This design was run with a modified .lib file in place of the original IHP SG13G2 PDK's. Gate delays, capacitances and power were changed (see the excerpt below), so these are not the results of the original IHP SG13G2. The PDK's .lef, .gds and wire RC files are unchanged.

<file path="config.mk">
export PLATFORM = ihp-sg13g2
export DESIGN_NAME = ps2_host_tx
export DESIGN_NICKNAME = d
export VERILOG_FILES = /design/src/rtl/ps2_host_tx.sv
export SDC_FILE = /design/constraint.sdc
export NUM_CORES = 1
export LEC_CHECK = 0
export ABC_AREA = 1
export ABC_CLOCK_PERIOD_IN_PS = 3400
export BUFFER_PORTS_ARGS = -buffer_cell sg13g2_buf_2
export CAP_MARGIN = 25
export CORE_MARGIN = 18
export CORE_UTILIZATION = 50
export DETAILED_ROUTE_END_ITERATION = 12
export LIB_FILES = /design/modified/sg13g2_stdcell_typ_1p20V_25C.lib
export PLACE_DENSITY = 0.7
export SETUP_SLACK_MARGIN = 0.05
export SKIP_CTS_REPAIR_TIMING = 1
export SYNTH_ARGS = -nofsm -noshare
export SYNTH_HDL_FRONTEND = slang
export SYNTH_SLANG_ARGS = --single-unit
</file>
<file path="constraint.sdc">
create_clock -name CLOCK -period 3.4 [get_ports CLOCK]
set_input_delay 0.85 -clock CLOCK [delete_from_list [all_inputs] [get_ports CLOCK]]
set_output_delay 0.85 -clock CLOCK [all_outputs]
set_load 0.005 [all_outputs]
</file>
<file path="src/rtl/ps2_host_tx.sv">
// PS/2 host-to-device transmitter: inhibits the bus, issues a request-to-send, then
// shifts one byte + odd parity out on device clock falls and checks the device ACK.
module ps2_host_tx #(
    parameter int INHIBIT_CYCLES = 5000,
    parameter int TIMEOUT_CYCLES = 1000000,
    parameter int FILTER_LEN     = 8
) (
    input  logic       CLOCK,
    input  logic       reset,
    input  logic [7:0] txData,
    input  logic       txStart,
    input  logic       ps2ckIn,
    input  logic       ps2dtIn,
    output logic       ps2ckOe,
    output logic       ps2dtOe,
    output logic       busy,
    output logic       done,
    output logic       error,
    output logic [2:0] state_o
);

    localparam int TW = $clog2(TIMEOUT_CYCLES + 1);
    localparam int IW = $clog2(INHIBIT_CYCLES + 1);
    localparam int FW = $clog2(FILTER_LEN + 1);

    typedef enum logic [2:0] {
        S_IDLE     = 3'd0,
        S_INHIBIT  = 3'd1,
        S_SHIFT    = 3'd2,
        S_ACK      = 3'd3,
        S_WAITIDLE = 3'd4,
        S_DONE     = 3'd5,
        S_FAIL     = 3'd6
    } state_t;

    state_t         state_q;
    logic [7:0]     data_q;
    logic           parity_q;
    logic [3:0]     bit_idx_q;
    logic [IW-1:0]  inh_cnt_q;
    logic [TW-1:0]  tmo_q;
    logic           ck_oe_q;
    logic           dt_oe_q;
    logic           busy_q;
    logic           done_q;
    logic           error_q;

    logic           ck_meta_q;
    logic           ck_sync_q;
    logic           dt_meta_q;
    logic           dt_sync_q;
    logic           ck_filt_q;
    logic           ck_filt_d;
    logic [FW-1:0]  filt_cnt_q;
    logic [FW-1:0]  filt_cnt_d;
    logic           fall_q;
    logic           tmo_expired;

    // Filtered clock only follows the synchronized pin after FILTER_LEN equal samples.
    always_comb begin
        ck_filt_d  = ck_filt_q;
        filt_cnt_d = '0;
        if (ck_sync_q != ck_filt_q) begin
            if (filt_cnt_q == FW'(FILTER_LEN - 1)) begin
                ck_filt_d = ck_sync_q;
            end else begin
                filt_cnt_d = filt_cnt_q + FW'(1);
            end
        end
    end

    always_ff @(posedge CLOCK or posedge reset) begin
        if (reset) begin
            ck_meta_q  <= 1'b1;
            ck_sync_q  <= 1'b1;
            dt_meta_q  <= 1'b1;
            dt_sync_q  <= 1'b1;
            ck_filt_q  <= 1'b1;
            filt_cnt_q <= '0;
            fall_q     <= 1'b0;
        end else begin
            ck_meta_q  <= ps2ckIn;
            ck_sync_q  <= ck_meta_q;
            dt_meta_q  <= ps2dtIn;
            dt_sync_q  <= dt_meta_q;
            ck_filt_q  <= ck_filt_d;
            filt_cnt_q <= filt_cnt_d;
            fall_q     <= ck_filt_q & ~ck_filt_d;
        end
    end

    // A fall in the same cycle always beats the timeout.
    assign tmo_expired = !fall_q && (tmo_q == TW'(TIMEOUT_CYCLES - 1));

    always_ff @(posedge CLOCK or posedge reset) begin
        if (reset) begin
            state_q   <= S_IDLE;
            data_q    <= '0;
            parity_q  <= 1'b0;
            bit_idx_q <= '0;
            inh_cnt_q <= '0;
            tmo_q     <= '0;
            ck_oe_q   <= 1'b0;
            dt_oe_q   <= 1'b0;
            busy_q    <= 1'b0;
            done_q    <= 1'b0;
            error_q   <= 1'b0;
        end else begin
            done_q  <= 1'b0;
            error_q <= 1'b0;
            if (state_q inside {S_SHIFT, S_ACK, S_WAITIDLE}) begin
                tmo_q <= fall_q ? '0 : tmo_q + TW'(1);
            end
            case (state_q)
                S_IDLE: begin
                    if (txStart) begin
                        data_q    <= txData;
                        parity_q  <= ~^txData;
                        busy_q    <= 1'b1;
                        ck_oe_q   <= 1'b1;
                        dt_oe_q   <= (INHIBIT_CYCLES == 1);
                        inh_cnt_q <= '0;
                        state_q   <= S_INHIBIT;
                    end
                end
                S_INHIBIT: begin
                    if (inh_cnt_q == IW'(INHIBIT_CYCLES - 1)) begin
                        ck_oe_q   <= 1'b0;
                        bit_idx_q <= '0;
                        tmo_q     <= '0;
                        state_q   <= S_SHIFT;
                    end else begin
                        inh_cnt_q <= inh_cnt_q + IW'(1);
                        // Start bit goes out in the last inhibit cycle.
                        if (inh_cnt_q == IW'(INHIBIT_CYCLES - 2)) begin
                            dt_oe_q <= 1'b1;
                        end
                    end
                end
                S_SHIFT: begin
                    if (fall_q) begin
                        bit_idx_q <= bit_idx_q + 4'd1;
                        if (bit_idx_q < 4'd8) begin
                            dt_oe_q <= ~data_q[bit_idx_q[2:0]];
                        end else if (bit_idx_q == 4'd8) begin
                            dt_oe_q <= ~parity_q;
                        end else begin
                            dt_oe_q <= 1'b0;
                            state_q <= S_ACK;
                        end
                    end else if (tmo_expired) begin
                        dt_oe_q <= 1'b0;
                        ck_oe_q <= 1'b0;
                        busy_q  <= 1'b0;
                        error_q <= 1'b1;
                        state_q <= S_FAIL;
                    end
                end
                S_ACK: begin
                    if (fall_q && !dt_sync_q) begin
                        state_q <= S_WAITIDLE;
                    end else if (fall_q || tmo_expired) begin
                        dt_oe_q <= 1'b0;
                        ck_oe_q <= 1'b0;
                        busy_q  <= 1'b0;
                        error_q <= 1'b1;
                        state_q <= S_FAIL;
                    end
                end
                S_WAITIDLE: begin
                    if (ck_filt_q && dt_sync_q) begin
                        busy_q  <= 1'b0;
                        done_q  <= 1'b1;
                        state_q <= S_DONE;
                    end else if (tmo_expired) begin
                        dt_oe_q <= 1'b0;
                        ck_oe_q <= 1'b0;
                        busy_q  <= 1'b0;
                        error_q <= 1'b1;
                        state_q <= S_FAIL;
                    end
                end
                S_DONE, S_FAIL: begin
                    state_q <= S_IDLE;
                end
                default: begin
                    state_q <= S_IDLE;
                end
            endcase
        end
    end

    assign ps2ckOe = ck_oe_q;
    assign ps2dtOe = dt_oe_q;
    assign busy    = busy_q;
    assign done    = done_q;
    assign error   = error_q;
    assign state_o = state_q;

endmodule

</file>
<file path="ihp-sg13g2_excerpts/config.mk">
# Some lines of ihp-sg13g2/config.mk
# A value set with ?= is a default, which the design's own settings replace.
export DONT_USE_CELLS += \
sg13g2_lgcp_1 \
sg13g2_sighold \
sg13g2_slgcp_1 \
sg13g2_dfrbp_2
export MIN_ROUTING_LAYER    ?= Metal2
export MAX_ROUTING_LAYER    ?= Metal5
</file>
<file path="ihp-sg13g2_excerpts/tech.lef">
# Some lines of ihp-sg13g2/lef/sg13g2_tech.lef
LAYER Metal1
  TYPE ROUTING ;
  DIRECTION HORIZONTAL ;
  PITCH 0.42 ;
  WIDTH 0.16 ;
END Metal1
LAYER Metal2
  TYPE ROUTING ;
  DIRECTION VERTICAL ;
  PITCH 0.48 ;
  WIDTH 0.20 ;
END Metal2
LAYER Metal3
  TYPE ROUTING ;
  DIRECTION HORIZONTAL ;
  PITCH 0.42 ;
  WIDTH 0.20 ;
END Metal3
LAYER Metal4
  TYPE ROUTING ;
  DIRECTION VERTICAL ;
  PITCH 0.48 ;
  WIDTH 0.20 ;
END Metal4
LAYER Metal5
  TYPE ROUTING ;
  DIRECTION HORIZONTAL ;
  PITCH 0.42 ;
  WIDTH 0.20 ;
END Metal5
# Some lines of ihp-sg13g2/lef/sg13g2_stdcell.lef
SITE CoreSite
  CLASS CORE ;
  SIZE 0.48 BY 3.78 ;
END CoreSite
</file>
<file path="ihp-sg13g2_excerpts/setRC.tcl">
# Some lines of ihp-sg13g2/setRC.tcl
# kohm/um and pF/um, for estimates until the routed wires are extracted.
set_layer_rc -layer Metal2 -resistance 2.53519E-03 -capacitance 1.69121E-04
set_layer_rc -layer Metal3 -resistance 1.54329E-03 -capacitance 1.82832E-04
set_layer_rc -layer Metal4 -resistance 6.31424E-04 -capacitance 1.66454E-04
set_layer_rc -layer Metal5 -resistance 6.84051E-04 -capacitance 8.57431E-05
set_wire_rc -signal -resistance 2.07259E-03 -capacitance 1.73072E-04
set_wire_rc -clock -resistance 2.48603E-03 -capacitance 1.44812E-04
</file>
<file path="ihp-sg13g2_excerpts/modified/cells.lib">
/* modified .lib (not the original values) */
/* An excerpt, not the whole library; the values are the modified ones that the flow read. Cells:
   for some kinds of gate, the type with the most instances after synthesis (run 1). Some cells of
   the worst setup path after synthesis (run 1) are included. Some of that path's arcs have their
   delay table, with only the index points near the path's slews and loads. The other tables are
   samples, cut to their first index points. Everything else is left out. */
/* /design/modified/sg13g2_stdcell_typ_1p20V_25C.lib (modified) */
library (sg13g2_stdcell_typ_1p20V_25C) {
  delay_model : table_lookup;
  capacitive_load_unit (1,pf);
  leakage_power_unit : "1pW";
  time_unit : "1ns";
  voltage_unit : "1V";
  input_threshold_pct_fall : 50;
  input_threshold_pct_rise : 50;
  nom_voltage : 1.2;
  output_threshold_pct_fall : 50;
  output_threshold_pct_rise : 50;
  slew_lower_threshold_pct_fall : 20;
  slew_lower_threshold_pct_rise : 20;
  slew_upper_threshold_pct_fall : 80;
  slew_upper_threshold_pct_rise : 80;
  power_lut_template (POWER_7x7ds1) {
    variable_1 : input_transition_time;
    variable_2 : total_output_net_capacitance;
  }
  lu_table_template (TIMING_DELAY_7x7ds1) {
    variable_1 : input_net_transition;
    variable_2 : total_output_net_capacitance;
  }
  power_lut_template (passive_POWER_7x1ds1) {
    variable_1 : input_transition_time;
  }
  cell (sg13g2_a21oi_1) {
    area : 9.072;
    cell_leakage_power : 184.308;
    pin (Y) {
      direction : "output";
      function : "!((A1*A2)+B1)";
      timing () {
        related_pin : "A1";
        timing_sense : negative_unate;
        timing_type : combinational;
        cell_rise (TIMING_DELAY_7x7ds1) {
          index_1 ("0.0186, 0.0966");
          index_2 ("0.001, 0.0234");
          values ( \
            "0.0605142, 0.230527", \
            "0.0937157, 0.272399" \
          );
        }
      }
    }
    pin (A1) {
      direction : "input";
      capacitance : 0.00280295;
      rise_capacitance : 0.00277691;
      fall_capacitance : 0.00282899;
    }
    pin (A2) {
      direction : "input";
      capacitance : 0.00283603;
      rise_capacitance : 0.00287911;
      fall_capacitance : 0.00279294;
    }
    pin (B1) {
      direction : "input";
      capacitance : 0.00267681;
      rise_capacitance : 0.00274238;
      fall_capacitance : 0.00261124;
    }
  }
  cell (sg13g2_and2_1) {
    area : 9.072;
    cell_leakage_power : 176.141;
    pin (X) {
      direction : "output";
      function : "(A*B)";
      timing () {
        related_pin : "A";
        timing_sense : positive_unate;
        timing_type : combinational;
        cell_rise (TIMING_DELAY_7x7ds1) {
          index_1 ("0.0186, 0.0966");
          index_2 ("0.001, 0.0234, 0.039");
          values ( \
            "0.0583418, 0.118872, 0.157331", \
            "0.0866687, 0.148056, 0.186447" \
          );
        }
      }
    }
    pin (A) {
      direction : "input";
      capacitance : 0.00188149;
      rise_capacitance : 0.00188283;
      fall_capacitance : 0.00188015;
    }
    pin (B) {
      direction : "input";
      capacitance : 0.00187673;
      rise_capacitance : 0.00191623;
      fall_capacitance : 0.00183723;
    }
  }
  cell (sg13g2_buf_1) {
    area : 7.2576;
    cell_leakage_power : 110.317;
    pin (X) {
      direction : "output";
      function : "A";
      timing () {
        related_pin : "A";
        timing_sense : positive_unate;
        timing_type : combinational;
        cell_rise (TIMING_DELAY_7x7ds1) {
          index_1 ("0.0186, 0.0966");
          index_2 ("0.001, 0.0234, 0.039");
          values ( \
            "0.054671, 0.126847, 0.17478", \
            "0.0912717, 0.164151, 0.212163" \
          );
        }
      }
    }
    pin (A) {
      direction : "input";
      capacitance : 0.00208232;
      rise_capacitance : 0.00210931;
      fall_capacitance : 0.00205533;
    }
  }
  cell (sg13g2_dfrbpq_1) {
    area : 48.9888;
    cell_leakage_power : 760.669;
    pin (Q) {
      direction : "output";
      function : "IQ";
      timing () {
        related_pin : "CLK";
        timing_sense : non_unate;
        timing_type : rising_edge;
        cell_rise (TIMING_DELAY_7x7ds1) {
          index_1 ("0.0186, 0.0966");
          index_2 ("0.001, 0.0234, 0.039");
          values ( \
            "0.186011, 0.263652, 0.315198", \
            "0.230721, 0.309045, 0.360729" \
          );
        }
      }
    }
    pin (CLK) {
      direction : "input";
      capacitance : 0.00232653;
      rise_capacitance : 0.00249425;
      fall_capacitance : 0.00213085;
      internal_power () {
        rise_power (passive_POWER_7x1ds1) {
          index_1 ("0.0186, 0.0966");
          values ( \
            "0.00651761, 0.00628969" \
          );
        }
      }
    }
    pin (D) {
      direction : "input";
      capacitance : 0.00119248;
      rise_capacitance : 0.00118401;
      fall_capacitance : 0.00120096;
    }
    pin (RESET_B) {
      direction : "input";
      capacitance : 0.00427279;
      rise_capacitance : 0.00428114;
      fall_capacitance : 0.00426584;
    }
    ff (IQ,IQN) {
      clear : "RESET_B'";
      clocked_on : "CLK";
      next_state : "D";
    }
  }
  cell (sg13g2_inv_1) {
    area : 5.4432;
    cell_leakage_power : 84.4243;
    pin (Y) {
      direction : "output";
      function : "!(A)";
      internal_power () {
        related_pin : "A";
        rise_power (POWER_7x7ds1) {
          index_1 ("0.0186, 0.0966");
          index_2 ("0.001, 0.0234");
          values ( \
            "0.00100212, 0.00128867", \
            "0.00100183, 0.00112916" \
          );
        }
      }
    }
    pin (A) {
      direction : "input";
      capacitance : 0.0030395;
      rise_capacitance : 0.00309435;
      fall_capacitance : 0.00298465;
    }
  }
  cell (sg13g2_inv_2) {
    area : 7.2576;
    pin (Y) {
      direction : "output";
      function : "!(A)";
      timing () {
        related_pin : "A";
        timing_sense : negative_unate;
        timing_type : combinational;
        cell_rise (TIMING_DELAY_7x7ds1) {
          index_1 ("0.0966, 0.174, 0.3294");
          index_2 ("0.001, 0.0468, 0.078");
          values ( \
            "0.0306338, 0.115312, 0.156244", \
            "0.0376071, 0.145696, 0.19154", \
            "0.0459316, 0.192999, 0.250756" \
          );
        }
      }
    }
    pin (A) {
      direction : "input";
      capacitance : 0.00601537;
      rise_capacitance : 0.00612298;
      fall_capacitance : 0.00590775;
    }
  }
  cell (sg13g2_mux2_1) {
    area : 18.144;
    cell_leakage_power : 219.242;
    pin (X) {
      direction : "output";
      function : "(!S*A0)+(S*A1)";
      timing () {
        related_pin : "A0";
        timing_sense : positive_unate;
        timing_type : combinational;
        cell_rise (TIMING_DELAY_7x7ds1) {
          index_1 ("0.0186, 0.0966, 0.174");
          index_2 ("0.001, 0.0234, 0.039");
          values ( \
            "0.0948702, 0.179673, 0.232977", \
            "0.137516, 0.222718, 0.276138", \
            "0.166536, 0.252811, 0.306403" \
          );
        }
      }
    }
    pin (A0) {
      direction : "input";
      capacitance : 0.002002;
      rise_capacitance : 0.00203257;
      fall_capacitance : 0.00197142;
    }
    pin (A1) {
      direction : "input";
      capacitance : 0.00207692;
      rise_capacitance : 0.00210737;
      fall_capacitance : 0.00204647;
    }
    pin (S) {
      direction : "input";
      capacitance : 0.00363622;
      rise_capacitance : 0.00366954;
      fall_capacitance : 0.0036029;
    }
  }
  cell (sg13g2_nand2_1) {
    area : 7.2576;
    cell_leakage_power : 73.9335;
    pin (Y) {
      direction : "output";
      function : "!(A*B)";
    }
    pin (A) {
      direction : "input";
      capacitance : 0.00236646;
      rise_capacitance : 0.00240066;
      fall_capacitance : 0.00233226;
    }
    pin (B) {
      direction : "input";
      capacitance : 0.00244206;
      rise_capacitance : 0.00253874;
      fall_capacitance : 0.00234536;
    }
  }
  cell (sg13g2_nand2b_1) {
    area : 9.072;
    pin (Y) {
      direction : "output";
      function : "!(!A_N*B)";
      timing () {
        related_pin : "B";
        timing_sense : negative_unate;
        timing_type : combinational;
        cell_fall (TIMING_DELAY_7x7ds1) {
          index_1 ("0.0966, 0.174, 0.3294");
          index_2 ("0.001, 0.0234");
          values ( \
            "0.0782964, 0.214996", \
            "0.0965452, 0.254504", \
            "0.12033, 0.319706" \
          );
        }
      }
    }
    pin (A_N) {
      direction : "input";
      capacitance : 0.00183859;
      rise_capacitance : 0.00186312;
      fall_capacitance : 0.00181405;
    }
    pin (B) {
      direction : "input";
      capacitance : 0.0024808;
      rise_capacitance : 0.00257784;
      fall_capacitance : 0.00238377;
    }
  }
  cell (sg13g2_nor2_1) {
    area : 7.2576;
    cell_leakage_power : 64.6803;
    pin (Y) {
      direction : "output";
      function : "!(A+B)";
    }
    pin (A) {
      direction : "input";
      capacitance : 0.00294946;
      rise_capacitance : 0.00292181;
      fall_capacitance : 0.0029771;
    }
    pin (B) {
      direction : "input";
      capacitance : 0.00283149;
      rise_capacitance : 0.00290299;
      fall_capacitance : 0.00275998;
    }
  }
  cell (sg13g2_nor2_2) {
    area : 10.8864;
    pin (Y) {
      direction : "output";
      function : "!(A+B)";
      timing () {
        related_pin : "A";
        timing_sense : negative_unate;
        timing_type : combinational;
        cell_fall (TIMING_DELAY_7x7ds1) {
          index_1 ("0.0186, 0.0966, 0.174");
          index_2 ("0.001, 0.0234, 0.039");
          values ( \
            "0.0321569, 0.069111, 0.0930115", \
            "0.0664903, 0.125074, 0.154618", \
            "0.0858009, 0.162912, 0.200033" \
          );
        }
      }
    }
    pin (A) {
      direction : "input";
      capacitance : 0.00562922;
      rise_capacitance : 0.00558487;
      fall_capacitance : 0.00567357;
    }
    pin (B) {
      direction : "input";
      capacitance : 0.00543619;
      rise_capacitance : 0.00557859;
      fall_capacitance : 0.00529378;
    }
  }
  cell (sg13g2_o21ai_1) {
    area : 9.072;
    cell_leakage_power : 177.296;
    pin (Y) {
      direction : "output";
      function : "!((A1+A2)*B1)";
      timing () {
        related_pin : "A2";
        timing_sense : negative_unate;
        timing_type : combinational;
        cell_fall (TIMING_DELAY_7x7ds1) {
          index_1 ("0.0966, 0.174");
          index_2 ("0.001, 0.0234, 0.039");
          values ( \
            "0.0594373, 0.160304, 0.222069", \
            "0.0715077, 0.187769, 0.252462" \
          );
        }
      }
      internal_power () {
        related_pin : "B1";
        rise_power (POWER_7x7ds1) {
          index_1 ("0.0186, 0.0966");
          index_2 ("0.001, 0.0234");
          values ( \
            "0.00113925, 0.00148473", \
            "0.00103608, 0.00132595" \
          );
        }
      }
    }
    pin (A1) {
      direction : "input";
      capacitance : 0.00364127;
      rise_capacitance : 0.00374131;
      fall_capacitance : 0.00354123;
    }
    pin (A2) {
      direction : "input";
      capacitance : 0.00360785;
      rise_capacitance : 0.00380974;
      fall_capacitance : 0.00340595;
    }
    pin (B1) {
      direction : "input";
      capacitance : 0.0034664;
      rise_capacitance : 0.00356359;
      fall_capacitance : 0.00336921;
    }
  }
  cell (sg13g2_or4_1) {
    area : 14.5152;
    cell_leakage_power : 99.2872;
    pin (X) {
      direction : "output";
      function : "(A+B+C+D)";
      timing () {
        related_pin : "A";
        timing_sense : positive_unate;
        timing_type : combinational;
        cell_rise (TIMING_DELAY_7x7ds1) {
          index_1 ("0.0186, 0.0966, 0.174");
          index_2 ("0.001, 0.0234");
          values ( \
            "0.0533645, 0.108381", \
            "0.0873977, 0.142293", \
            "0.110915, 0.166786" \
          );
        }
      }
    }
    pin (A) {
      direction : "input";
      capacitance : 0.00279488;
      rise_capacitance : 0.0028091;
      fall_capacitance : 0.00278065;
    }
    pin (B) {
      direction : "input";
      capacitance : 0.00269692;
      rise_capacitance : 0.00273483;
      fall_capacitance : 0.00265902;
    }
    pin (C) {
      direction : "input";
      capacitance : 0.00266154;
      rise_capacitance : 0.0027166;
      fall_capacitance : 0.00260649;
    }
    pin (D) {
      direction : "input";
      capacitance : 0.00257287;
      rise_capacitance : 0.0026855;
      fall_capacitance : 0.00246025;
    }
  }
  cell (sg13g2_xnor2_1) {
    area : 14.5152;
    cell_leakage_power : 190.872;
    pin (Y) {
      direction : "output";
      function : "!(A^B)";
      timing () {
        related_pin : "A";
        timing_sense : non_unate;
        timing_type : combinational;
        cell_rise (TIMING_DELAY_7x7ds1) {
          index_1 ("0.0186, 0.0966");
          index_2 ("0.001, 0.0234");
          values ( \
            "0.041885, 0.14354", \
            "0.0630921, 0.168309" \
          );
        }
      }
    }
    pin (A) {
      direction : "input";
      capacitance : 0.00517205;
      rise_capacitance : 0.00520258;
      fall_capacitance : 0.00514151;
    }
    pin (B) {
      direction : "input";
      capacitance : 0.00468125;
      rise_capacitance : 0.00470084;
      fall_capacitance : 0.00466165;
    }
  }
}
</file>
(results with the modified .lib)
* After elaboration in Yosys (flattened, before gate mapping)
Cells that the tools add are included.
W data, S select, Z words.
** Storage, ports and cells
- Register bits after elaboration :: 64
- Bits in latches :: 0
- Memory bits (writable) :: 0
- ROM bits :: 0
- Bits of input ports :: 13
- Output and inout bits :: 8
- Word-level logic and storage cells :: 125
- Memories kept :: 0
** Operators by class
- Add/sub/neg operators :: 4
- $mul :: 0
- Div/mod/pow operators :: 0
- Order comparisons :: 2
- Equal/unequal tests :: 22
- Shifts and indexed selects :: 0
- Muxes and demuxes :: 55
- Bitwise gates (word level) :: 4
- Reduce and logical (&&, ||, !) cells :: 20
** Operators with widths (number)
- $mux W20 :: 4
- $mux W1 :: 28
- $mux W3 :: 9
- $eq A13 B13 Y1 const B :: 2
- $mux W13 :: 2
- $pmux W13 S2 :: 1
- $add A20 B1 Y20 const B :: 1
- $eq A20 B20 Y1 const B :: 1
- $mux W4 :: 4
- $ne A2 B2 Y1 const B :: 8
- $pmux W3 S5 :: 1
- $reduce_and A7 Y1 :: 2
- $add A13 B1 Y13 const B :: 1
- $pmux W1 S5 :: 2
- $reduce_and A5 Y1 :: 2
- $add A4 B1 Y4 const B :: 2
- $pmux W4 S2 :: 1
- $reduce_xnor A8 Y1 :: 1
- $eq A3 B2 Y1 const B :: 2
- $ne A3 B3 Y1 const B :: 2
- $reduce_and A3 Y1 :: 2
- $reduce_bool A5 Y1 :: 1
- $eq A4 B3 Y1 const B :: 1
- $eq A4 B4 Y1 const B :: 1
- 20 further kinds :: 26

* Logic depth before layout (Yosys ltp)
Gate-level depths: netlist (run 1).
- Depth after elaboration :: 6
- Depth in mapped cells :: 14
- Depth with buffers taken out :: 14

* Worst setup path before layout (run 1)
No wires, ideal clock.
- Path type :: in2reg
- From :: input txStart
- To :: register inh_cnt_q[4]
- Setup time :: 149 ps
- Arrival :: 1668 ps
- Data required time :: 3251 ps
- Slack :: 1582 ps
- Stages :: 8
- Path buffers :: 0
- Path through :: nand2_1 > inv_2 > nor2_2 > nor2_2 > nand2b_1 > nor2_1 > o21ai_1 > nor2_1
** Between the ends
- Longest elaborated chain between the ends :: 2
** RTL lines
- start, declared :: line 11 : input logic txStart,
- $ne A2 B2 Y1 (no line)
- $reduce_and A3 Y1 (no line)
- end signal, assigned :: line 133 : inh_cnt_q <= inh_cnt_q + IW'(1);
- end, declared :: line 40 : logic [IW-1:0] inh_cnt_q;
No other way between the ends.
A chain may end at the register's enable or synchronous reset.

* Final worst setup path (run 1)
- From :: register state_q[0] (netlist: state_o[0])
- To :: register tmo_q[11]
** Between the ends
- Longest elaborated chain between the ends :: 5
- Elaborated cells on any way between the ends :: 8
- Classes of those cells :: eq/ne: 4; mux: 3; reduce/logical: 1
** RTL lines
- start, declared :: line 36 : state_t state_q;
- start signal, assigned :: line 97 : state_q <= S_IDLE;
- start signal, assigned :: line 123 : state_q <= S_INHIBIT;
- start signal, assigned :: line 131 : state_q <= S_SHIFT;
- $eq A3 B2 Y1 or $eq A3 B3 Y1 (tied branches) :: line 111 : if (state_q inside {S_SHIFT, S_ACK, S_WAITIDLE}) begin
- $reduce_bool A3 Y1 :: line 111
- $mux W20 :: line 111
- $mux W20 :: line 127 : if (inh_cnt_q == IW'(INHIBIT_CYCLES - 1)) begin
- $mux W20 * :: line 114 : case (state_q)
- end signal, assigned :: line 112 : tmo_q <= fall_q ? '0 : tmo_q + TW'(1);
- end, declared :: line 41 : logic [TW-1:0] tmo_q;
Mark *: on every way between the ends. The rest lies on a longest branch, timed or not.

* The excerpt's cells in the synthesized netlist (run 1)
** Cells by type
- inv_1 :: number 68, total area 370.1 um^2
- dfrbpq_1 :: number 64, total area 3135.3 um^2
- nand2_1 :: number 42, total area 304.8 um^2
- o21ai_1 :: number 39, total area 353.8 um^2
- nor2_1 :: number 38, total area 275.8 um^2
- a21oi_1 :: number 18, total area 163.3 um^2
- and2_1 :: number 14, total area 127.0 um^2
- xnor2_1 :: number 9, total area 130.6 um^2
- nor2_2 :: number 6, total area 65.3 um^2
- mux2_1 :: number 5, total area 90.7 um^2
- nand2b_1 :: number 5, total area 45.4 um^2
- or4_1 :: number 4, total area 58.1 um^2
- inv_2 :: number 4, total area 29.0 um^2
- buf_1 :: number 2, total area 14.5 um^2
- other types (13) :: number 67, total area 682.2 um^2
- total :: number 385, total area 5846.0 um^2

* Slew, load and delay along the worst setup path after synthesis (run 1)
No wires, ideal clock.
** Launch
- Path type :: in2reg
- Arrival at the input port :: 0.8500 ns
** Arc by arc
- nand2_1 :: timing arc B -> Y, edge in and out rise -> fall, input transition 0.0000 ns, fanout 4, load capacitance 0.0152 pF, arc delay 0.1104 ns
- inv_2 :: timing arc A -> Y, edge in and out fall -> rise, input transition 0.1342 ns, fanout 10, load capacitance 0.0326 pF, arc delay 0.1002 ns
- nor2_2 :: timing arc A -> Y, edge in and out rise -> fall, input transition 0.0827 ns, fanout 7, load capacitance 0.0226 pF, arc delay 0.1133 ns
- nor2_2 :: timing arc B -> Y, edge in and out fall -> rise, input transition 0.0791 ns, fanout 5, load capacitance 0.0148 pF, arc delay 0.1297 ns
- nand2b_1 :: timing arc B -> Y, edge in and out rise -> fall, input transition 0.1174 ns, fanout 2, load capacitance 0.0057 pF, arc delay 0.1134 ns
- nor2_1 :: timing arc B -> Y, edge in and out fall -> rise, input transition 0.0734 ns, fanout 2, load capacitance 0.0067 pF, arc delay 0.1192 ns
- o21ai_1 :: timing arc A2 -> Y, edge in and out rise -> fall, input transition 0.1122 ns, fanout 1, load capacitance 0.0028 pF, arc delay 0.0700 ns
- nor2_1 :: timing arc B -> Y, edge in and out fall -> rise, input transition 0.0498 ns, fanout 1, load capacitance 0.0012 pF, arc delay 0.0622 ns
** End of the path
- Arrival :: 1.6684 ns
- Data required time :: 3.2507 ns
- Slack :: 1.5823 ns

(results with the modified .lib)
==> reports/metrics.csv, run 1 <==
stage;metric;value;unit
drt;wl_per_cell;20.77;um
timing;maxSlewHeadroom;88.06;%
synthesis;netlist_instances;385;
cells_and_area;drive_gt1_share;12.96;%
cells_and_area;final_common_cell;inv_1;
power;p_switching;0.5432;mW
drt;dr_wl_metal3;3854;um
synthesis;synth_ff_type;dfrbpq_1;
power;p_int;1.266;mW
floorplan;tap_cells;0;
timing;skew;0.004016;ns
synthesis;synth_mux_area_share;1.552;%
floorplan;num_rows;28;
drt;dr.pass1.iters;4;
drt;wl_metal2;4810;um
synthesis;synth_area;0.005846;mm^2
critical_path;end_kind;flip-flop;
synthesis;seq_area_frac_synth;53.63;%
timing;drv_slew;0;
timing;hold_violations;0;
timing;finalSetupTns;0;ns
placement;place.gp.congestion;0.4629;
power;comb_power_share;24.3;%
floorplan;io_pins;21;
timing;fin_crit_sh;54.47;%
critical_path;criticalPathCategory;reg2reg;
worst_hold_path;min_path_type;reg2reg;
cells_and_area;fill_cells;643;
cells_and_area;regArea;0.003135;mm^2
cells_and_area;diodes;0;
power;power_density;278.7;mW/mm^2
power;ir_worst_vdd;4.694;mV
timing;clock.fmax;0.5400;GHz
drt;vias_per_cell;5.935;
critical_path;crit_fanout;6;
power;swShare;30.02;%
cts;cts.clk_slew.worst_paths;0.03;ns
global_route;grt_use_total;6.261;%
timing;setup_violations;0;
cells_and_area;nNetsFinal;447;
status;status;finished, violations left;
drt;first_iter_violations;166;
synthesis;synth-seq-cells;64;
critical_path;critPathLaunchType;flip-flop;
global_route;grt_pass1_wl;14990;um
cts;insertion_delay;0.35;ns
floorplan;core-area;0.01138;mm^2
timing;rsz0062_at_grt;no;
cts;cts_tree;built;
drt;drt-total-wl;8971;um
drt;drc;0;
timing;worst_pin_slew;0.2994;ns
synthesis;synth_nets;398;
cts;clockBufferDepth;2;
cells_and_area;layout_common_cells;inv_1, dfrbpq_1, nand2_1, o21ai_1, nor2_1;
critical_path;crit_arrival;2.07;ns
drt;dr_total_vias;2564;
timing;fanout_violations;1;
synthesis;yosys.area_share.simple;25.73;%
power;leakage;408.8;nW
global_route;grt-ovfl-total;0;
synthesis;synth_area_per_cell;15.18;um^2
cts;root_buffer;buf_4;
cells_and_area;area_growth;11.05;%
cts;htreeDepth;4;
drt;drtAntennaViolNets;0;
cells_and_area;multi_input_area;0.002297;mm^2
placement;io_buffer_count;20;
cts;cts_made_buffers;17;
status;violations;max-fanout violations;
floorplan;die_y;144.1;um
power;clockPowerShare;29.1;%
synthesis;synth_comb_area_leader;simple AND/OR/NAND/NOR gates;
floorplan;die_area;0.02077;mm^2
floorplan;start_util;51.37;%
critical_path;worstPathRequired;3.61;ns
power;p_seq_share;46.6;%
synthesis;synth-compound-area-share;9.528;%
global_route;antenna_found_initial;0;
synthesis;yosys_warnings;1;
synthesis;synth-xor-area-share;2.483;%
power;total_power;1.809;mW
drt;routed-wl-metal4;306;um
placement;dp_hpwl;6890;um
run;drv_cap;0;
cts;cts_sinks;64;
synthesis;synth.distinct_cells;27;
timing;period_minus_slack;1.852;ns
global_route;first_global_vias;2607;
global_route;grt_max_degree;17;
floorplan;die_w;144.1;um
kinds of logic after synthesis:
family	Yosys count
multiplexers	5
flip-flops	64
AO/OA/AOI/OAI	60
XOR/XNOR	10
AND/OR/NAND/NOR	172
buffers and inverters	74
per-layer routing:
layer	share of wire, %	track usage [%]	up-vias
Metal1	-	-	1391
Metal5	0	0	-
Metal2	54	16.20	1118
Metal4	3.4	0	0
Metal3	43	9.652	55
per-stage QoR:
step | cells | util, % | worst slack [ns] | hold WS (ns) | area (um^2)
4_1_cts | 432 | 57.05 | 1.517 | 0.2351 | 6492
2_1_floorplan | 385 | - | 1.419 | 0.2186 | 5846
3_5_place_dp | 415 | 53.60 | 1.258 | 0.2227 | 6100
3_3_place_gp | 415 | 53.60 | 1.370 | 0.2212 | 6100
6_report | 432 | 57.05 | 1.548 | 0.2333 | 6492
5_1_grt | 432 | 57.05 | 1.289 | 0.2365 | 6492
worst paths after layout:
kind	from	to	slack (ns)	cells past startpoint
worst max-delay path	state_o[0]	tmo_q[11]	1.55	13
worst min-delay path	dt_meta_q	dt_sync_q	0.23	0
worst max register to register	state_o[0]	tmo_q[11]	1.55	13
worst min register to register	dt_meta_q	dt_sync_q	0.23	0
max in group asynchronous	reset	inh_cnt_q[6]	1.84	5
min in group asynchronous	reset	data_q[3]	0.88	2
Yosys cell counts (4+ instances only):
cell type / instances / area share, %
nand4_1: 8 / 1.5
inv_2: 4 / 0.50
and3_1: 5 / 1.1
nand3_1: 16 / 2.5
nand2_2: 8 / 1.5
nand2_1: 42 / 5.2
nor2_2: 6 / 1.1
xnor2_1: 9 / 2.2
mux2_1: 5 / 1.6
inv_1: 68 / 6.3
or4_1: 4 / 0.99
a21oi_1: 18 / 2.8
dfrbpq_1: 64 / 54
o21ai_1: 39 / 6.1
nand2b_1: 5 / 0.78
nor3_1: 18 / 2.8
nor2_1: 38 / 4.7
and2_1: 14 / 2.2
power groups by stage:
stage,clock network [mW],registers [mW],logic [mW]
finish,0.526,0.843,0.440
global route,0.571,0.864,0.510
CTS,0.541,0.846,0.443
detailed placement,0,0.851,0.441
global placement,0,0.851,0.427
floorplan,0,0.826,0.310
registers in the layout (all words and copies together) (netlist names):
signal,flops
parity_q,1
tmo_q,20
fall_q,1
ps2ckOe,1
ps2dtOe,1
done,1
inh_cnt_q,13
bit_idx_q,4
data_q,8
state_o,3
filt_cnt_q,4
ck_meta_q,1
error,1
busy,1
dt_sync_q,1
ck_sync_q,1
ck_filt_q,1
dt_meta_q,1
layout make-up:
cell class / instances / share of cell area [%]
repair buffers: 32 / 4.136
multi-input cells: 247 / 35.38
flip-flops and latches: 64 / 48.30
clock buffers: 17 / 6.037
inverters: 72 / 6.149
worst max-delay path, cell delays in order, from the launching register on:
cell and delay [ns]:
dfrbpq_1 0.26, or2_1 0.14, o21ai_1 0.21, nand3_1 0.25
inv_2 0.06, nand2_2 0.07, nor2_2 0.13, nand2_2 0.10
inv_2 0.04, nand2_2 0.07, nor2_2 0.12, nand2_2 0.10
a21oi_2 0.08, and2_1 0.09
No activity file was read; power rests on OpenSTA's default activity.
==> run 2, diff against run 1 <==
--- a/config.mk
+++ b/config.mk
@@ -5,15 +5,15 @@
 export SDC_FILE = /design/constraint.sdc
 export NUM_CORES = 1
 export LEC_CHECK = 0
-export ABC_AREA = 1
-export ABC_CLOCK_PERIOD_IN_PS = 3400
+export ABC_AREA = 0
+export ABC_CLOCK_PERIOD_IN_PS = 1600
 export BUFFER_PORTS_ARGS = -buffer_cell sg13g2_buf_2
 export CAP_MARGIN = 25
 export CORE_MARGIN = 18
 export CORE_UTILIZATION = 50
 export DETAILED_ROUTE_END_ITERATION = 12
 export LIB_FILES = /design/modified/sg13g2_stdcell_typ_1p20V_25C.lib
-export PLACE_DENSITY = 0.7
+export PLACE_DENSITY = 0.72
 export SETUP_SLACK_MARGIN = 0.05
 export SKIP_CTS_REPAIR_TIMING = 1
 export SYNTH_ARGS = -nofsm -noshare
==> constraint.sdc (replaced) <==
create_clock -name CLOCK -period 1.6 [get_ports CLOCK]
set_input_delay 0.4 -clock CLOCK [delete_from_list [all_inputs] [get_ports CLOCK]]
set_output_delay 0.4 -clock CLOCK [all_outputs]
set_load 0.005 [all_outputs]
(results with the modified .lib)
==> run 2 against run 1 <==
The flow still finishes with violations (max-fanout violations); cell count down 3.5%; setup slack got worse by 1.4 ns; sequential power is 110% higher; combinational power rose by 93%; critical path type unchanged; largest cell class unchanged; highest routed layer unchanged; worst hold slack lost 0.068 ns; cell area rose by 7.4%; global-route usage rose by 0.19 points; die area grew 3.1%; total power grew 110%; core utilization up 2.9 points; maximum frequency grew 24%; clock power increased by 110%.
==> reports/metrics.csv, run 2 <==
stage;metric;value;unit;change
floorplan;num_rows;28;;unchanged
power;clockPowerShare;30.2;%;+1.1 points
placement;dp_hpwl;7321;um;+6.3%
critical_path;critPathLaunchType;flip-flop;;
timing;fin_crit_sh;93.14;%;+39 points
synthesis;synth_nets;357;;-10%
power;p_switching;1.022;mW;+88%
global_route;busiest_layer;Metal2;;
cells_and_area;top_regs;tmo_q: 20 flops, inh_cnt_q: 13 flops, data_q: 8 flops;;
floorplan;tap_cells;0;;unchanged
timing;skew;0.01004;ns;+0.006026 ns
timing;fanout_violations;1;;unchanged
timing;maxSlewHeadroom;88.52;%;+0.46 points
drt;drt-total-wl;9676;um;+7.9%
power;p_seq_share;47.0;%;+0.4 points
timing;rsz0062_at_grt;yes;;
critical_path;path_cells;nand3_1 > nor4_2 > buf_1 > and2_2 > a21o_1 > nand3b_1 > a21o_1;;
synthesis;synth-seq-cells;64;;unchanged
synthesis;synth_area;0.006089;mm^2;+4.2%
timing;finalSetupTns;0;ns;unchanged
synthesis;yosys-top-cells-area;dfrbpq_1, nor2_1, xnor2_1;;
power;comb_power_share;22.8;%;-1.5 points
placement;place.gp.congestion;0.4539;;-1.9%
critical_path;end_kind;flip-flop;;
synthesis;yosys_warnings;1;;unchanged
cells_and_area;fin_util;59.93;%;+2.9 points
critical_path;crit_arrival;1.71;ns;-0.36 ns
status;status;finished, violations left;;
global_route;grt_util_metal2;16.67;%;+0.47 points
timing;setup_violations;0;;unchanged
cells_and_area;fill_cells;601;;-6.5%
status;violations;max-fanout violations;;
floorplan;die_y;146.4;um;+1.5%
cells_and_area;area_growth;14.51;%;
global_route;grt_max_degree;17;;unchanged
run;drv_cap;0;;unchanged
floorplan;die_w;146.4;um;+1.5%
global_route;grt_util_metal3;9.976;%;+0.32 points
global_route;first_global_vias;2643;;+1.4%
drt;dr_total_vias;2546;;-0.70%
cells_and_area;largest_reg_flops;20;;unchanged
power;p_int;2.697;mW;+110%
synthesis;synthTopCellsByCount;dfrbpq_1, nor2_1, xnor2_1;;
cts;cts_made_buffers;17;;unchanged
global_route;antenna_found_initial;0;;unchanged
synthesis;synth.distinct_cells;38;;+41%
critical_path;critPathMostFrequentCell;a21o_1;;
timing;hold_violations;0;;unchanged
cells_and_area;layout_common_cells;dfrbpq_1, nor2_1, buf_1, buf_2, xnor2_1;;
timing;clock.fmax;0.6711;GHz;+24%
cells_and_area;diodes;0;;unchanged
timing;drv_slew;0;;unchanged
placement;placed_area;0.006459;mm^2;+5.9%
critical_path;crit_slowest_cell;dfrbpq_2;;
cts;root_buffer;buf_4;;
critical_path;criticalPathCategory;reg2reg;;
cells_and_area;nNetsFinal;432;;-3.4%
global_route;use_metal4;0;%;unchanged
placement;dp.cells;389;;-6.3%
cts;cts_sinks;64;;unchanged
cts;insertion_delay;0.36;ns;about the same
cells_and_area;final_cell_area;0.006973;mm^2;+7.4%
drt;drtAntennaViolNets;0;;unchanged
cells_and_area;layout.cells.non_filler;417;;-3.5%
drt;vias_per_cell;6.106;;+2.9%
synthesis;netlist_instances;344;;-11%
floorplan;start_util;52.34;%;+0.97 points
critical_path;cpPeakStageDelay;0.24;ns;-0.02 ns
cts;clockBufferDepth;2;;unchanged
cells_and_area;regMostFlops;tmo_q;;
critical_path;crit_fanout;4;;-2
power;power_density;533.4;mW/mm^2;+91%
drt;dr.pass1.iters;4;;unchanged
cells_and_area;drive_gt1_share;18.71;%;+5.7 points
floorplan;die_area;0.02142;mm^2;+3.1%
placement;io_buffer_count;20;;unchanged
synthesis;synth.most_common_cell;dfrbpq_1;;
floorplan;core-area;0.01163;mm^2;+2.2%
timing;period_minus_slack;1.490;ns;-0.3618 ns
synthesis;seq_area_frac_synth;51.49;%;-2.1 points
global_route;grt-ovfl-total;0;;unchanged
cells_and_area;final_common_cell;dfrbpq_1;;
floorplan;io_pins;21;;unchanged
power;leakage;401.2;nW;-1.9%
critical_path;worstPathRequired;1.82;ns;-1.79 ns
global_route;grt_use_total;6.456;%;+0.19 points
cts;cts_tree;built;;
global_route;grt_pass1_wl;15730;um;+4.9%
timing;hold_slack;0.1656;ns;-0.06765 ns
power;swShare;27.48;%;-2.5 points
synthesis;yosysTopAreaCellShare;51.49;%;-2.1 points
drt;drc;0;;unchanged
worst_hold_path;min_path_type;in2reg;;
cts;cts.clk_slew.worst_paths;0.03;ns;about the same
synthesis;synth_area_per_cell;17.70;um^2;+17%
synthesis;synth_top_area_cell;dfrbpq_1;;
drt;wl_per_cell;23.20;um;+12%
power;ir_worst_vdd;7.161;mV;+53%
synthesis;synth_ff_type;dfrbpq_1;;
cts;htreeDepth;4;;unchanged
timing;worst_pin_slew;0.2879;ns;-0.01151 ns
drt;first_iter_violations;136;;-18%
-- run 2: cell types whose count changed in the layout (fill, tap and decap cells not counted), moves of 13 or more --
| cell | before | now |
|---|---|---|
| inv_1 | 68 | 15 |
| buf_1 | 12 | 41 |
| o21ai_1 | 39 | 16 |
| nand2_1 | 42 | 21 |
| xor2_1 | 1 | 19 |
| xnor2_1 | 9 | 23 |
| nor2_1 | 38 | 51 |
-- run 2: worst paths after layout --
check / from / to / slack [ns] / cells after the start
max: inh_cnt_q[7] / ps2ckOe / 0.11 / 7
min: ps2ckIn / ck_meta_q / 0.17 / 2
max reg2reg: inh_cnt_q[7] / ps2ckOe / 0.11 / 7
min reg2reg: dt_meta_q / dt_sync_q / 0.23 / 0
max in group asynchronous: reset / inh_cnt_q[0] / 0.84 / 4
min in group asynchronous: reset / tmo_q[12] / 0.46 / 2
-- run 2: stage by stage --
stage | total power [mW] | setup WS [ns]
2_1_floorplan | 2.276 | 0.06859
3_3_place_gp | 2.555 | 0.1283
3_5_place_dp | 2.580 | 0.08395
4_1_cts | 3.726 | 0.06917
5_1_grt | 3.960 | 0.03139
6_report | 3.719 | 0.1098
-- run 2: power groups by stage --
stage,Combinational (mW),Clock [mW],Sequential (mW)
2_1_floorplan,0.580,0,1.70
3_3_place_gp,0.807,0,1.75
3_5_place_dp,0.821,0,1.76
4_1_cts,0.831,1.15,1.75
5_1_grt,0.970,1.21,1.78
6_report,0.848,1.12,1.75
-- run 2: logic make-up (layout without fill, tap and decap cells) --
family / Yosys count / in the layout / synth area share, %
mux: 12 / 12 / 4.231
buf+inv: 31 / 104 / 4.112
compound gates: 36 / 36 / 6.166
simple gates: 159 / 159 / 23.99
xor+xnor: 42 / 42 / 10.01
flops: 64 / 64 / 51.49
-- run 2: critical path, delay by kind of cell (launching register included) --
kind / cells / cell delay (ns)
and+or+nand+nor: 4 / 0.65
buffers and inverters: 1 / 0.13
AOI/OAI and AO/OA: 2 / 0.33
DFF: 1 / 0.24
-- run 2: final cells by class --
class	instances	area, um^2	share of cell area (%)
sequential	64	3148	45.15
inverter	16	88.91	1.275
multi-input combinational	249	2731	39.16
clock buffer	17	391.9	5.621
timing repair buffer	71	613.3	8.795
-- run 2: metal layers --
| layer | wire [um] | share of wire (%) | up-vias |
|---|---|---|---|
| Metal1 | - | - | 1372 |
| Metal2 | 5318 | 55 | 1128 |
| Metal3 | 4123 | 43 | 46 |
| Metal4 | 233 | 2.4 | 0 |
| Metal5 | 0 | 0 | - |
==> run 3, diff against run 2 <==
==> constraint.sdc (replaced) <==
create_clock -name CLOCK -period 1.6 [get_ports CLOCK]
set_input_delay 0.08 -clock CLOCK [delete_from_list [all_inputs] [get_ports CLOCK]]
set_output_delay 0.08 -clock CLOCK [all_outputs]
set_load 0.005 [all_outputs]
(results with the modified .lib)
==> run 3 against run 2 <==
The run still ends with max-fanout violations unresolved; register-to-register slack got worse by 0.08 ns; critical endpoint is now ps2dtOe; sequential power about the same; first-iteration DRC count increased by 39%; global-route usage decreased by 0.093 points; highest routed layer unchanged; clock skew decreased by 0.0072 ns.
==> reports/metrics.csv, run 3 (synthesis results as in run 2) <==
stage;metric;value;unit;change
critical_path;rrSetupSlack;0.03;ns;-0.08 ns
timing;fanout_violations;1;;unchanged
floorplan;die_area;0.02142;mm^2;unchanged
global_route;grt_max_degree;17;;unchanged
global_route;use_metal4;0;%;unchanged
cells_and_area;nNetsFinal;441;;+2.1%
floorplan;io_pins;21;;unchanged
worst_hold_path;min_delay_worst_endpoint;ps2ckOe;;
cts;htreeDepth;4;;unchanged
timing;rsz0062_at_grt;yes;;
cells_and_area;top_regs;tmo_q: 20 flops, inh_cnt_q: 13 flops, data_q: 8 flops;;
timing;hold_violations;0;;unchanged
drt;dr.pass1.iters;6;;+2
worst_hold_path;min_path_cells;4;;+2
cells_and_area;drive_gt1_share;18.54;%;-0.16 points
timing;worst_pin_slew;0.2459;ns;-0.04198 ns
cts;cts_sinks;64;;unchanged
critical_path;crit_slowest_cell;nor4_2;;
worst_hold_path;min_from;txStart;;
status;violations;max-fanout violations;;
cts;cts_made_buffers;17;;unchanged
timing;fin_crit_sh;98.42;%;+5.3 points
critical_path;r2r_cells;6;;-1
critical_path;reg2reg_from;inh_cnt_q[7];;
timing;skew;0.002827;ns;-0.007215 ns
run;drv_cap;0;;unchanged
cts;root_buffer;buf_4;;
cells_and_area;area_growth;17.67;%;
power;ir_worst_vdd;5.554;mV;-22%
placement;dp_hpwl;7080;um;-3.3%
critical_path;crit_fanout;4;;unchanged
floorplan;tap_cells;0;;unchanged
drt;drtAntennaViolNets;0;;unchanged
critical_path;end_kind;flip-flop;;
drt;dr_total_vias;2617;;+2.8%
floorplan;die_y;146.4;um;unchanged
critical_path;crit_arrival;1.79;ns;+0.08 ns
global_route;grt_pass1_wl;15530;um;-1.3%
cells_and_area;final_cell_area;0.007165;mm^2;+2.8%
cells_and_area;diodes;0;;unchanged
global_route;grt_use_total;6.363;%;-0.093 points
global_route;grt_util_metal2;16.20;%;-0.48 points
status;status;finished, violations left;;
drt;first_iter_violations;189;;+39%
floorplan;die_w;146.4;um;unchanged
power;leakage;396.7;nW;-1.1%
timing;clock.fmax;0.6350;GHz;-5.4%
timing;maxSlewHeadroom;90.19;%;+1.7 points
timing;hold_slack;0.1110;ns;-0.05466 ns
global_route;busiest_layer;Metal2;;
critical_path;criticalPathCategory;reg2reg;;
drt;drc;0;;unchanged
critical_path;worstPathRequired;1.82;ns;about the same
critical_path;worst_r2r_endpoint;ps2dtOe;;
cells_and_area;largest_reg_flops;20;;unchanged
global_route;grt-ovfl-total;0;;unchanged
drt;drt-total-wl;9810;um;+1.4%
timing;setup_violations;0;;unchanged
floorplan;start_util;52.34;%;unchanged
critical_path;path_cells;nand3_1 > nor4_2 > nand3_1 > a221oi_1 > a21oi_1 > a21o_1;;
cts;cts_tree;built;;
global_route;first_global_vias;2624;;-0.72%
critical_path;critPathLaunchType;flip-flop;;
global_route;grt_util_metal3;10.01;%;+0.033 points
cts;insertion_delay;0.36;ns;about the same
cells_and_area;fill_cells;565;;-6.0%
cells_and_area;layout_common_cells;dfrbpq_1, nor2_1, buf_1, buf_2, xnor2_1;;
floorplan;num_rows;28;;unchanged
cells_and_area;regMostFlops;tmo_q;;
critical_path;critPathMostFrequentCell;nand3_1;;
placement;place.gp.congestion;0.4544;;+0.11%
timing;period_minus_slack;1.575;ns;+0.08450 ns
worst_hold_path;min_path_type;in2reg;;
global_route;antenna_found_initial;0;;unchanged
cts;cts.clk_slew.worst_paths;0.03;ns;about the same
critical_path;cpPeakStageDelay;0.27;ns;+0.03 ns
power;power_density;525.3;mW/mm^2;-1.5%
cts;clockBufferDepth;2;;unchanged
cells_and_area;final_common_cell;dfrbpq_1;;
floorplan;core-area;0.01163;mm^2;unchanged
placement;io_buffer_count;20;;unchanged
timing;drv_slew;0;;unchanged
drt;vias_per_cell;6.143;;+0.62%
placement;placed_area;0.006356;mm^2;-1.6%
drt;wl_per_cell;23.03;um;-0.76%
[run 3: cell count changes in the layout (fill, tap and decap cells not counted), sizes merged]
cell and change:
dlygate4sd3 +11, buf -2
[run 3: layout make-up]
cell class | count | area, um^2 | area share, %
Timing Repair Buffer | 80 | 792.9 | 11.07
Sequential cell | 64 | 3143 | 43.86
Clock buffer | 17 | 391.9 | 5.470
Inverter | 16 | 88.91 | 1.241
Multi-Input combinational cell | 249 | 2749 | 38.36
[run 3: per-layer routing]
metal,up-vias,wire length [um]
Metal1,1389,-
Metal2,1189,5455
Metal3,39,4203
Metal4,0,151
Metal5,-,0
[run 3: power by group]
part	total (mW)	switching, mW	internal (mW)
logic	0.889	0.478	0.411
clock network	1.13	0.380	0.745
registers	1.75	0.185	1.56
total	3.76	1.04	2.72
[run 3: worst max-delay path by stage]
stage | endpoint | startpoint | cells after the start | slack, ns
finish | ps2dtOe | inh_cnt_q[7] | 6 | 0.03
global route | error | tmo_q[0] | 9 | -0.08
CTS | tmo_q[3] | state_o[2] | 6 | 0.05
detailed placement | ps2dtOe | tmo_q[2] | 6 | 0.06
global placement | error | tmo_q[1] | 7 | 0.10
floorplan | tmo_q[15] | state_o[1] | 7 | 0.24
[run 3: through the flow]
| stage | setup WS, ns | utilization, % | TNS [ns] | power [mW] | cells |
|---|---|---|---|---|---|
| 3_5_place_dp | 0.05558 | 54.63 | 0 | 2.553 | 382 |
| 6_report | 0.02531 | 61.59 | 0 | 3.764 | 426 |
| 5_1_grt | -0.08467 | 61.59 | -0.2904 | 4.014 | 426 |
| 2_1_floorplan | 0.2356 | - | 0 | 2.276 | 344 |
| 3_3_place_gp | 0.1023 | 54.63 | 0 | 2.533 | 382 |
| 4_1_cts | 0.05244 | 58.00 | 0 | 3.702 | 399 |
[run 3: worst max-delay path, delay by kind of cell (launching register included)]
family	cells	cell delay [ns]
AOI/OAI and AO/OA	3	0.55
DFF	1	0.23
and+or+nand+nor	3	0.64
